File: src/rtl/uart_rx.sv
`default_nettype none
// ============================================================================
//  Module      : uart_rx
//  Description : 8N1 UART receiver with 16x oversampling, a 2-flop input
//                synchronizer, and a ready/valid output. Frame errors and
//                overruns are reported as single-cycle pulses.
//                Optional build macro UART_RX_FIFO_EN selects a 4-entry
//                FIFO in place of the single holding register.
//  Revision    : 1.0 - initial release
// ============================================================================
module uart_rx #(
  parameter int CLK_HZ = 100_000_000,
  parameter int BAUD   = 9600
) (
  input  logic       clk,
  input  logic       reset,
  input  logic       rx,
  output logic [7:0] rx_data,
  output logic       rx_valid,
  input  logic       rx_ready,
  output logic       frame_err,
  output logic       overrun
);

  // Oversample divider. The divide ratio is clamped to at least 1 so that
  // odd parameter choices still elaborate.
  localparam int DIV_RAW = CLK_HZ / (BAUD * 16);
  localparam int DIV     = (DIV_RAW < 1) ? 1 : DIV_RAW;
  localparam int DIV_W   = (DIV > 1) ? $clog2(DIV) : 1;
  localparam logic [DIV_W-1:0] DIV_LAST = DIV_W'(DIV - 1);

  // Receiver states.
  localparam logic [1:0] IDLE  = 2'd0;
  localparam logic [1:0] START = 2'd1;
  localparam logic [1:0] DATA  = 2'd2;
  localparam logic [1:0] STOP  = 2'd3;

  // Input synchronizer and edge history.
  logic             rx_meta;
  logic             rx_sync;
  logic             rx_prev;

  // Receiver datapath.
  logic [1:0]       state;
  logic [DIV_W-1:0] div_cnt;
  logic             tick;
  logic [3:0]       tick_cnt;
  logic [2:0]       bit_cnt;
  logic [7:0]       shift_reg;

  // Handshake / event qualifiers.
  logic             fall;
  logic             stop_sample;
  logic             deliver;
  logic             stop_bad;
  logic             pop;

  // Two-flop synchronizer; loads idle-high on reset so no false start bit.
  always_ff @(posedge clk) begin
    if (reset) begin
      rx_meta <= 1'b1;
      rx_sync <= 1'b1;
      rx_prev <= 1'b1;
    end else begin
      rx_meta <= rx;
      rx_sync <= rx_meta;
      rx_prev <= rx_sync;
    end
  end

  // A start is only a true 1->0 transition, so a line held low cannot retrigger.
  assign fall = rx_prev & ~rx_sync;

  // The divider only runs outside IDLE, so every frame starts from count 0.
  assign tick = (state != IDLE) && (div_cnt == DIV_LAST);

  // The stop bit is judged on the 16th tick of the STOP state.
  assign stop_sample = (state == STOP) && tick && (tick_cnt == 4'd15);
  assign deliver     = stop_sample &  rx_sync;
  assign stop_bad    = stop_sample & ~rx_sync;
  assign pop         = rx_valid & rx_ready;

  // Oversample divider: held at zero in IDLE, wraps on every tick.
  always_ff @(posedge clk) begin
    if (reset) begin
      div_cnt <= '0;
    end else if (state == IDLE) begin
      div_cnt <= '0;
    end else if (tick) begin
      div_cnt <= '0;
    end else begin
      div_cnt <= div_cnt + 1'b1;
    end
  end

  // Frame state machine: mid-start check, eight data samples, stop check.
  always_ff @(posedge clk) begin
    if (reset) begin
      state     <= IDLE;
      tick_cnt  <= '0;
      bit_cnt   <= '0;
      shift_reg <= '0;
    end else begin
      case (state)
        IDLE: begin
          tick_cnt <= '0;
          bit_cnt  <= '0;
          if (fall) begin
            state <= START;
          end
        end

        START: begin
          if (tick) begin
            if (tick_cnt == 4'd7) begin
              // Middle of the start bit: a high line here was just a glitch.
              tick_cnt <= '0;
              if (!rx_sync) begin
                state <= DATA;
              end else begin
                state <= IDLE;
              end
            end else begin
              tick_cnt <= tick_cnt + 4'd1;
            end
          end
        end

        DATA: begin
          if (tick) begin
            // Counter wraps 15 -> 0, so each bit gets a full 16 ticks.
            tick_cnt <= tick_cnt + 4'd1;
            if (tick_cnt == 4'd15) begin
              shift_reg <= {rx_sync, shift_reg[7:1]};
              bit_cnt   <= bit_cnt + 3'd1;
              if (bit_cnt == 3'd7) begin
                state <= STOP;
              end
            end
          end
        end

        STOP: begin
          if (tick) begin
            if (tick_cnt == 4'd15) begin
              tick_cnt <= '0;
              state    <= IDLE;
            end else begin
              tick_cnt <= tick_cnt + 4'd1;
            end
          end
        end

        default: begin
          state <= IDLE;
        end
      endcase
    end
  end

  // Frame error is a registered copy of the bad-stop qualifier (one cycle).
  always_ff @(posedge clk) begin
    if (reset) begin
      frame_err <= 1'b0;
    end else begin
      frame_err <= stop_bad;
    end
  end

`ifdef UART_RX_FIFO_EN

  // Four-entry FIFO; a pop frees a slot in the same cycle as a push.
  logic [7:0] fifo_mem [4];
  logic [1:0] wr_ptr;
  logic [1:0] rd_ptr;
  logic [2:0] count;
  logic       full;
  logic       push;

  assign full = (count == 3'd4);
  assign push = deliver && (!full || pop);

  // FIFO storage, pointers, occupancy and overrun pulse.
  always_ff @(posedge clk) begin
    if (reset) begin
      for (int i = 0; i < 4; i++) begin
        fifo_mem[i] <= 8'h00;
      end
      wr_ptr  <= '0;
      rd_ptr  <= '0;
      count   <= '0;
      overrun <= 1'b0;
    end else begin
      overrun <= deliver && full && !pop;
      if (push) begin
        fifo_mem[wr_ptr] <= shift_reg;
        wr_ptr           <= wr_ptr + 2'd1;
      end
      if (pop) begin
        rd_ptr <= rd_ptr + 2'd1;
      end
      case ({push, pop})
        2'b10:   count <= count + 3'd1;
        2'b01:   count <= count - 3'd1;
        default: count <= count;
      endcase
    end
  end

  assign rx_data  = fifo_mem[rd_ptr];
  assign rx_valid = (count != 3'd0);

`else

  // Single holding register.
  logic [7:0] hold_data;
  logic       hold_valid;

  // Holding register: new byte wins only if the slot is free or being popped.
  always_ff @(posedge clk) begin
    if (reset) begin
      hold_data  <= 8'h00;
      hold_valid <= 1'b0;
      overrun    <= 1'b0;
    end else begin
      overrun <= 1'b0;
      if (deliver) begin
        if (!hold_valid || pop) begin
          hold_data  <= shift_reg;
          hold_valid <= 1'b1;
        end else begin
          // Slot occupied and not draining: drop the new byte, keep the old.
          overrun <= 1'b1;
        end
      end else if (pop) begin
        hold_valid <= 1'b0;
      end
    end
  end

  assign rx_data  = hold_data;
  assign rx_valid = hold_valid;

`endif

endmodule
`default_nettype wire

File: config.mk
export PLATFORM = asap7
export DESIGN_NAME = uart_rx
export DESIGN_NICKNAME = d
export VERILOG_FILES = /design/src/rtl/uart_rx.sv
export SDC_FILE = /design/constraint.sdc
export NUM_CORES = 1
export LEC_CHECK = 0
export ABC_CLOCK_PERIOD_IN_PS = 465
export BUFFER_PORTS_ARGS = -buffer_cell BUFx2_ASAP7_75t_R
export CORE_AREA = 1 1 8.1 8.3
export CORNER = WC
export DETAILED_ROUTE_END_ITERATION = 10
export DIE_AREA = 0 0 9.1 9.3
export PLACE_DENSITY = 0.9
export SYNTH_ARGS = -nofsm -noshare
export SYNTH_HDL_FRONTEND = slang
export SYNTH_SLANG_ARGS = --single-unit
File: constraint.sdc
# times in ps, capacitances in fF
create_clock -name clk -period 465 [get_ports clk]
set_clock_uncertainty 5 [all_clocks]
set_input_delay 23.25 -clock clk [delete_from_list [all_inputs] [get_ports clk]]
set_output_delay 23.25 -clock clk [all_outputs]
set_load 2 [all_outputs]
==> results.txt, run 1 <==
Status: finished, final reports clean
Setup tns final: 0 ps
Final hold viol count: 0
Die Wd: 9.100 um
Register share of total power: 65.1%
CP max stage cell: DFFHQNx1
CP delay by family, top: simple AND/OR/NAND/NOR gates
Max_cap viols: 0
Starting Density: 58.34%
Die Span Y: 9.300 um
Buffers on Ports: 14
Largest net degree at the start of global routing: 25
Syn_area_per_cell: 0.1293 um^2
# resized after CTS: 0
Max transition margin: 59.86%
Asr flop ratio synth: 0%
Required time worst endpoint: 527 ps
Min-delay worst type: primary input to flip-flop
Yosys reg bits: 41
Max Slew Vio Count: 0
FMAX: 2.299 GHz
Cells after synthesis: 224
Leak pwr: 390.7 nW
CTS sink cnt: 41
Mapped cell area: 28.97 um^2
CTS clk-pin slew, worst paths: 56 ps
Remaining global-route overflow: 0
Sw power: 0.00002858 W
Number of nets in the layout: 235
Core box area: 49.66 um^2
Switching share of total power: 22.48%
Top cell by count, worst path: OR3x1
Sequential cell area: 11.96 um^2
Vias post-DR: 1713
Worst path bufs/invs: 0
I/O pin cnt: 15
Global Route Usage Sum: 6.047%
Post-synthesis cell type count: 30
Rows: 26
Share of layout cells above drive strength 1: 34.91%
Register area share after synthesis: 41.27%
Most common cell after layout, fill and taps aside: DFFHQNx1
Crit path max fanout: 7
CP cell instances: OR5x2, OR3x1, OR3x1, XNOR2x2, AND2x2
Setup-failing EPs final: 0
Critical path capture point type: flip-flop
Commonest non-fill, non-tap cells in the layout: 41 x DFFHQNx1, 33 x INVx1, 31 x BUFx2, 28 x NAND2x1, 18 x OA211x2
Clock latency on the worst-skew pair: 80 ps
Largest register FFs: 10
Classification of the worst setup path: flip-flop to flip-flop
Drt first-iter violations: 17
Setup repair after global routing missed its margin: no
Worst EP arrival: 497 ps
Die area: 84.63 um^2
Routed wire length per instance: 1.349 um
Tcrit/Tclk final: 93.53%
Layout area overhead: 5.286%
CTS max path bufs: 2
Final wirelength: 383 um
First-pass GRT wire length: 659 um
Worst-Margin Slew: 128.5 ps
CTS tree: done
Vias per cell: 6.032
Synth top area cells: DFFHQNx1 41%, NAND2x1 8.5%, OA211x2 7.2%, INVx1 5.0%, AND3x1 4.5%
Placer Congestion: 0.4905
CP max stage delay: 120 ps
CTS H-Tree Depth: 2
Pre-antenna DRT Iters: 4
Int Pwr: 0.00009820 W
Startpoint types: flip-flop
Warning count from the yosys run: 1
CTS Buf Count: 5
Synth area leader: DFFHQNx1
ANT nets after route: 0
CTS Root Cell: BUFx2
Fillers: 257
Crit path time final: 434.9 ps
Total power: 0.0001272 W
DRC Markers: 0
Comb pwr share: 3.8%
Power Density: 4169 mW/mm^2
Post-CTS Setup Bufs: 0
Top-area cell type share of the netlist area: 41.27%
Number of global-route vias before repair: 1555
Clock share of power: 31.1%
Syn Nets: 228
Dpl hpwl: 270 um
Multi-input combinational cell area: 13.05 um^2
Maximum vdd ir drop: 1152 uV
Dominant synthesized flop cell: DFFHQNx1
Diode count: 0
cell type report:
type | instances | area share (%)
tap | 52 | 4.971
sequential | 41 | 39.20
clock buffer | 7 | 1.816
timing repair buffer | 26 | 6.262
inverter | 33 | 4.732
clock inverter | 1 | 0.2390
multi-input combinational | 124 | 42.78
cell usage after synthesis, types with 2 or more instances:
| cell | number |
|---|---|
| BUFx3 | 2 |
| DFFHQNx1 | 41 |
| AND4x2 | 3 |
| AND2x2 | 7 |
| BUFx2 | 17 |
| OR4x1 | 5 |
| AND4x1 | 4 |
| AND3x1 | 15 |
| NAND2x1 | 28 |
| OA211x2 | 18 |
| AO21x1 | 3 |
| INVx1 | 33 |
| OR3x1 | 9 |
| OAI21x1 | 3 |
| XNOR2x2 | 3 |
| XOR2x2 | 2 |
| BUFx6f | 4 |
| NOR2x1 | 2 |
| OA21x2 | 3 |
| BUFx8 | 3 |
| OR2x2 | 5 |
| AND5x2 | 2 |
| AOI21x1 | 5 |
cell families after synthesis:
| kind of cell | count (synthesis) | synth area share (%) |
|---|---|---|
| xor gates and xnor gates | 5 | 2.768 |
| AOI/OAI and AO/OA | 33 | 13.24 |
| DFF | 41 | 41.27 |
| buffers and inverters | 59 | 13.69 |
| and+or+nand+nor | 86 | 29.04 |
per-layer routing:
layer / routed length [um] / part of all wire [%] / global-route usage, % / up-vias
M1: - / - / - / 742
M2: 169 / 44 / 14.62 / 897
M3: 177 / 46 / 10.51 / 59
M4: 24 / 6.3 / 2.213 / 15
M5: 12 / 3.1 / 2.503 / 0
M6: 0 / 0 / 0 / 0
M7: 0 / 0 / 0 / -
power groups by stage:
stage,Clock [W],Combinational [W],Sequential (W)
floorplan,0,0.00000431,0.0000859
global placement,0,0.00000406,0.0000863
detailed placement,0,0.00000410,0.0000863
CTS,0.0000400,0.00000487,0.0000827
global route,0.0000428,0.00000509,0.0000828
finish,0.0000396,0.00000488,0.0000827
worst reg2reg max path: cells and delay by family, from the launching register on:
family / cells / stage delay [ps]
xor gates and xnor gates: 1 / 46
DFF: 1 / 120
and+or+nand+nor: 4 / 252
timing repair:
action,in CTS,in global routing
setup endpoints to repair,0,0
hold endpoints to repair,5,0
hold buffers,8,0
path summary, 6_finish.rpt:
path                                 start          to  slack (ps)  depth (start not counted)
worst max-delay path            div_cnt[1]  div_cnt[9]          30                          5
worst min-delay path              rx_ready     overrun          14                          5
worst max register to register  div_cnt[1]  div_cnt[9]          30                          5
worst min register to register     rx_meta     rx_sync          65                          1
per-stage QoR:
step                hold slack (ps)  area (um^2)  setup WS [ps]  instances  util [%]
floorplan                     9.572        28.97          20.82        224         -
global placement              45.01        29.29          39.23        268     58.98
detailed placement            45.45        29.29          33.60        268     58.98
CTS                           12.07        30.50          31.05        284     61.42
global route                  8.668        30.50          19.84        284     61.42
finish                        13.79        30.50          30.09        284     61.42
No activity file was read; power rests on OpenSTA's default activity.
==> run 2: changes to the inputs <==
==> constraint.sdc (replaced) <==
# times in ps, capacitances in fF
create_clock -name clk -period 465 [get_ports clk]
set_clock_uncertainty 5 [all_clocks]
set_input_delay 46.5 -clock clk [delete_from_list [all_inputs] [get_ports clk]]
set_output_delay 46.5 -clock clk [all_outputs]
set_load 2 [all_outputs]
==> results.txt, run 2 (synthesized netlist as in run 1, its figures left out) <==
Worst reg2reg endpoint: div_cnt[9]
Die Span Y: 9.300 um (unchanged)
Diode count: 0 (unchanged)
Core box area: 49.66 um^2 (unchanged)
CTS H-Tree Depth: 2 (unchanged)
Fillers: 254 (-1.2%)
Global Route Usage Sum: 6.011% (-0.035 points)
Largest net degree at the start of global routing: 25 (unchanged)
CP cell instances: OR5x2, OR3x1, OR3x1, XNOR2x2, AND2x2
Buffers on Ports: 14 (unchanged)
CP max stage cell: DFFHQNx1
Leak pwr: 385.6 nW (-1.3%)
Final wirelength: 380 um (-0.78%)
Post-placement cell count: 268 (unchanged)
Required time worst endpoint: 527 ps (about the same)
Crit path max fanout: 7 (unchanged)
Worst-Margin Slew: 128.5 ps (-0.00007629 ps)
Max_cap viols: 0 (unchanged)
Cts hold-fix bufs: 4 (-4)
CTS Buf Count: 5 (unchanged)
CTS clk-pin slew, worst paths: 56 ps (about the same)
Startpoint types: flip-flop
Placer Congestion: 0.4905 (unchanged)
Register share of total power: 65.1% (about the same)
Finished Layout Cells: 280 (-1.4%)
M2 WL: 168 um (-0.59%)
Drt first-iter violations: 18 (+1)
R2R Path Start: div_cnt[1]
M3 wire length: 174 um (-1.7%)
Setup repair after global routing missed its margin: no
Multi-input combinational cell area: 13.05 um^2 (unchanged)
Layout area overhead: 4.280%
Critical path capture point type: flip-flop
Sw power: 0.00002864 W (+0.21%)
Setup-failing EPs final: 0 (unchanged)
Clock latency on the worst-skew pair: 80 ps (about the same)
Share of layout cells above drive strength 1: 33.77% (-1.1 points)
Worst EP arrival: 497 ps (about the same)
Power Density: 4203 mW/mm^2 (+0.82%)
Starting Density: 58.34% (unchanged)
Status: finished, final reports clean
Vias per cell: 6.064 (+0.54%)
FMAX: 2.299 GHz (about the same)
Maximum vdd ir drop: 1153 uV (about the same)
R2R cell count: 5 (unchanged)
Number of nets in the layout: 231 (-1.7%)
CTS max path bufs: 2 (unchanged)
DRC Markers: 0 (unchanged)
Tcrit/Tclk final: 93.53% (about the same)
Dpl hpwl: 270 um (unchanged)
Commonest non-fill, non-tap cells in the layout: 41 x DFFHQNx1, 33 x INVx1, 28 x NAND2x1, 27 x BUFx2, 18 x OA211x2
Max transition margin: 59.86% (about the same)
Classification of the worst setup path: flip-flop to flip-flop
Top cell by count, worst path: OR3x1
ANT nets after route: 0 (unchanged)
Remaining global-route overflow: 0 (unchanged)
Die Wd: 9.100 um (unchanged)
Crit path time final: 434.9 ps (+0.01950 ps)
First-pass GRT wire length: 656 um (-0.46%)
Number of global-route vias before repair: 1552 (-0.19%)
Setup tns final: 0 ps (unchanged)
Die area: 84.63 um^2 (unchanged)
Worst R2R Setup Slack: 30 ps (about the same)
Min-delay worst type: primary input to flip-flop
Comb pwr share: 3.6% (-0.2 points)
CTS Root Cell: BUFx2
Largest register FFs: 10 (unchanged)
Worst Setup SP: div_cnt[1]
Final hold viol count: 0 (unchanged)
CTS tree: done
Sequential cell area: 11.96 um^2 (unchanged)
Routed wl M4: 24 um (unchanged)
Clock share of power: 31.3% (+0.2 points)
Rows: 26 (unchanged)
Worst setup path endpoint: div_cnt[9]
Vias post-DR: 1698 (-0.88%)
Most common cell after layout, fill and taps aside: DFFHQNx1
CP max stage delay: 120 ps (about the same)
Post-CTS Setup Bufs: 0 (unchanged)
Switching share of total power: 22.56% (+0.081 points)
Core Util, Final: 60.83% (-0.59 points)
CTS sink cnt: 41 (unchanged)
I/O pin cnt: 15 (unchanged)
Pre-antenna DRT Iters: 4 (unchanged)
# resized after CTS: 0 (unchanged)
Routed wire length per instance: 1.357 um (+0.63%)
Int Pwr: 0.00009795 W (-0.25%)
Max Slew Vio Count: 0 (unchanged)
[run 2: changes by cell type in the layout (fill, tap and decap cells not counted), sizes merged]
| cell | previous run | this run |
|---|---|---|
| BUF | 33 | 29 |
[run 2: layout make-up]
| class | instances | area share [%] |
|---|---|---|
| clock buffer | 7 | 1.834 |
| clock inverter | 1 | 0.2413 |
| inverter | 33 | 4.778 |
| multi-input combinational | 124 | 43.19 |
| sequential | 41 | 39.58 |
| tap | 52 | 5.019 |
| timing repair buffer | 22 | 5.357 |
[run 2: power by group through the flow]
stage,combinational [W],sequential [W],clock (W)
floorplan,0.00000431,0.0000859,0
global placement,0.00000406,0.0000863,0
detailed placement,0.00000410,0.0000863,0
CTS,0.00000454,0.0000827,0.0000400
global route,0.00000476,0.0000828,0.0000429
finish,0.00000456,0.0000827,0.0000397
[run 2: worst min path at each step]
stage	to	slack [ps]	start	cells after the start
final	overrun	15	rx_ready	4
after global routing	rx_meta	9	rx	3
after CTS	overrun	13	rx_ready	4
after detailed placement	rx_sync	64	rx_meta	1
after global placement	rx_sync	63	rx_meta	1
after floorplan	bit_cnt[0]	33	reset	1
[run 2: per-stage QoR]
step                      hold slack, ps    power, W  cell area [um^2]  setup WS, ps
after CTS                          12.86   0.0001272             30.21         31.05
after floorplan                    32.82  0.00009022             28.97         20.82
after global routing               9.434   0.0001304             30.21         19.84
after global placement             62.77  0.00009036             29.29         39.23
final                              14.53   0.0001270             30.21         30.07
after detailed placement           64.37  0.00009042             29.29         33.60
[run 2: layer usage]
layer  GRT usage (%)  share of wire (%)  vias to the layer above
M7                 0                  0                        -
M1                 -                  -                      734
M3             10.36                 46                       61
M5             2.503                3.2                        0
M4             2.264                6.3                       15
M2             14.57                 44                      888
M6                 0                  0                        0
[run 2: critical path: cells and delay by family, from the launching register on]
kind          cells  cell delay, ps
simple gates      4             251
flops             1             120
xor+xnor          1              46
==> run 3: changes to the inputs <==
--- a/config.mk
+++ b/config.mk
@@ -7,11 +7,12 @@
 export LEC_CHECK = 0
 export ABC_CLOCK_PERIOD_IN_PS = 465
 export BUFFER_PORTS_ARGS = -buffer_cell BUFx2_ASAP7_75t_R
-export CORE_AREA = 1 1 8.1 8.3
+export CORE_AREA = 1 1 8 8.2
 export CORNER = WC
+export CTS_BUF_LIST = BUFx4_ASAP7_75t_R
 export DETAILED_ROUTE_END_ITERATION = 10
-export DIE_AREA = 0 0 9.1 9.3
-export PLACE_DENSITY = 0.9
+export DIE_AREA = 0 0 9 9.2
+export PLACE_DENSITY = 0.92
 export SYNTH_ARGS = -nofsm -noshare
 export SYNTH_HDL_FRONTEND = slang
 export SYNTH_SLANG_ARGS = --single-unit
==> results.txt, run 3 (synthesized netlist as in run 1, its figures left out) <==
Vias per cell: 6.112 (+0.78%)
Crit path max fanout: 7 (unchanged)
Power Density: 4313 mW/mm^2 (+2.6%)
Top cell by count, worst path: OR3x1
Pre-CTS setup slack: 30.92 ps (-2.676 ps)
Worst EP arrival: 491 ps (-6 ps)
Required time worst endpoint: 522 ps (-5 ps)
Worst path bufs/invs: 0 (unchanged)
FMAX: 2.303 GHz (+0.18%)
Largest net degree at the start of global routing: 25 (unchanged)
Post-CTS Setup Bufs: 0 (unchanged)
Starting Density: 59.24% (+0.90 points)
Finished Cell Area: 30.18 um^2 (about the same)
Crit path time final: 434.1 ps (-0.7915 ps)
Clock latency on the worst-skew pair: 80 ps (about the same)
I/O pin cnt: 15 (unchanged)
Classification of the worst setup path: flip-flop to flip-flop
ANT nets after route: 0 (unchanged)
Share of layout cells above drive strength 1: 33.19% (-0.59 points)
Layout area overhead: 4.179% (about the same)
Most common cell after layout, fill and taps aside: DFFHQNx1
Die Wd: 9 um (-1.1%)
Leak pwr: 386.7 nW (+0.28%)
Number of nets in the layout: 230 (-0.43%)
Placed inst area: 29.29 um^2 (unchanged)
Min-delay worst type: primary input to flip-flop
Critical path capture point type: flip-flop
CTS Buf Count: 5 (unchanged)
Max Slew Vio Count: 0 (unchanged)
Final hold viol count: 0 (unchanged)
Routed wire length per instance: 1.338 um (-1.4%)
Total power: 0.0001302 W (+2.5%)
CTS tree: done
Pre-antenna DRT Iters: 4 (unchanged)
Final wirelength: 372 um (-2.1%)
Final setup margin: 30.87 ps (+0.7915 ps)
CP max stage delay: 113 ps (-7 ps)
Global Route Usage Sum: 5.974% (-0.037 points)
Die area: 82.80 um^2 (-2.2%)
Buffers on Ports: 14 (unchanged)
CP delay by family, top: simple AND/OR/NAND/NOR gates
CTS Root Cell: BUFx4
CP max stage cell: DFFHQNx1
Rows: 26 (unchanged)
Maximum vdd ir drop: 1323 uV (+15%)
Vias post-DR: 1699 (+0.059%)
Max_cap viols: 0 (unchanged)
Tcrit/Tclk final: 93.36% (-0.17 points)
Number of global-route vias before repair: 1580 (+1.8%)
DRC Markers: 0 (unchanged)
Die Span Y: 9.200 um (-1.1%)
First-pass GRT wire length: 645 um (-1.7%)
CTS clk-pin slew, worst paths: 32 ps (-24 ps)
Dpl hpwl: 269.6 um (-0.15%)
Max transition margin: 59.61% (-0.25 points)
Status: finished, final reports clean
CP cell instances: OR5x2, OR3x1, OR3x1, XNOR2x2, AND2x2
Commonest non-fill, non-tap cells in the layout: 41 x DFFHQNx1, 33 x INVx1, 28 x NAND2x1, 20 x BUFx2, 18 x OA211x2
Largest register FFs: 10 (unchanged)
CTS H-Tree Depth: 2 (unchanged)
Worst-Margin Slew: 129.3 ps (+0.8004 ps)
Drt first-iter violations: 44 (+26)
Post-placement cell count: 268 (unchanged)
Setup-failing EPs final: 0 (unchanged)
Diode count: 0 (unchanged)
Setup repair after global routing missed its margin: no
CTS sink cnt: 41 (unchanged)
Startpoint types: flip-flop
Placer Congestion: 0.4958 (+1.1%)
CTS max path bufs: 2 (unchanged)
Remaining global-route overflow: 0 (unchanged)
Core box area: 48.90 um^2 (-1.5%)
Setup tns final: 0 ps (unchanged)
Finished Layout Cells: 278 (-0.71%)
[run 3: cell types whose count changed in the layout (fill, tap and decap cells not counted), sizes merged]
cell  change
BUF       -2
[run 3: metal layers]
layer	vias to the layer above	track usage [%]	part of all wire, %	wire (um)
M5	0	3.201	3.8	14
M4	12	1.633	7.5	28
M6	0	0	0	0
M3	66	10.55	47	175
M2	890	14.10	41	153
M1	731	-	-	-
M7	-	0	0	0
[run 3: what timing repair did]
action,CTS,global route
hold buffers,3,0
hold endpoints to repair,4,0
gates resized for setup,0,0
[run 3: worst register-to-register path: cells and delay by family, from the launching register on]
kind	cells	stage delay (ps)
simple gates	4	253
xor+xnor	1	46
flops	1	113
[run 3: layout make-up]
cell class | instances | area, um^2
Clock inverter | 1 | 0.05832
Clock buffer | 6 | 0.6124
Fill cell | 227 | 18.72
Sequential cell | 41 | 11.96
Inverter | 33 | 1.443
Multi-Input combinational cell | 124 | 13.05
Timing Repair Buffer | 21 | 1.545
Tap cell | 52 | 1.516
[run 3: metrics by stage]
step,hold slack [ps],utilization (%)
global route,0.5973,61.72
CTS,1.063,61.72
floorplan,32.82,-
finish,2.278,61.72
global placement,63.00,59.90
detailed placement,63.94,59.90
[run 3: where the power goes]
group | total, W | switching (W) | leakage, nW | internal (W)
Combinational | 0.00000444 | 0.00000227 | 271 | 0.00000190
Clock | 0.0000426 | 0.0000240 | 10.6 | 0.0000186
Sequential | 0.0000831 | 0.000000660 | 105 | 0.0000823
Total | 0.000130 | 0.0000269 | 387 | 0.000103
[run 3: worst paths after layout]
check,startpoint,end,slack [ps],cells past startpoint
max,div_cnt[1],div_cnt[9],31,5
min,reset,tick_cnt[3],2,3
min reg2reg,rx_meta,rx_sync,64,1
max reg2reg,div_cnt[1],div_cnt[9],31,5
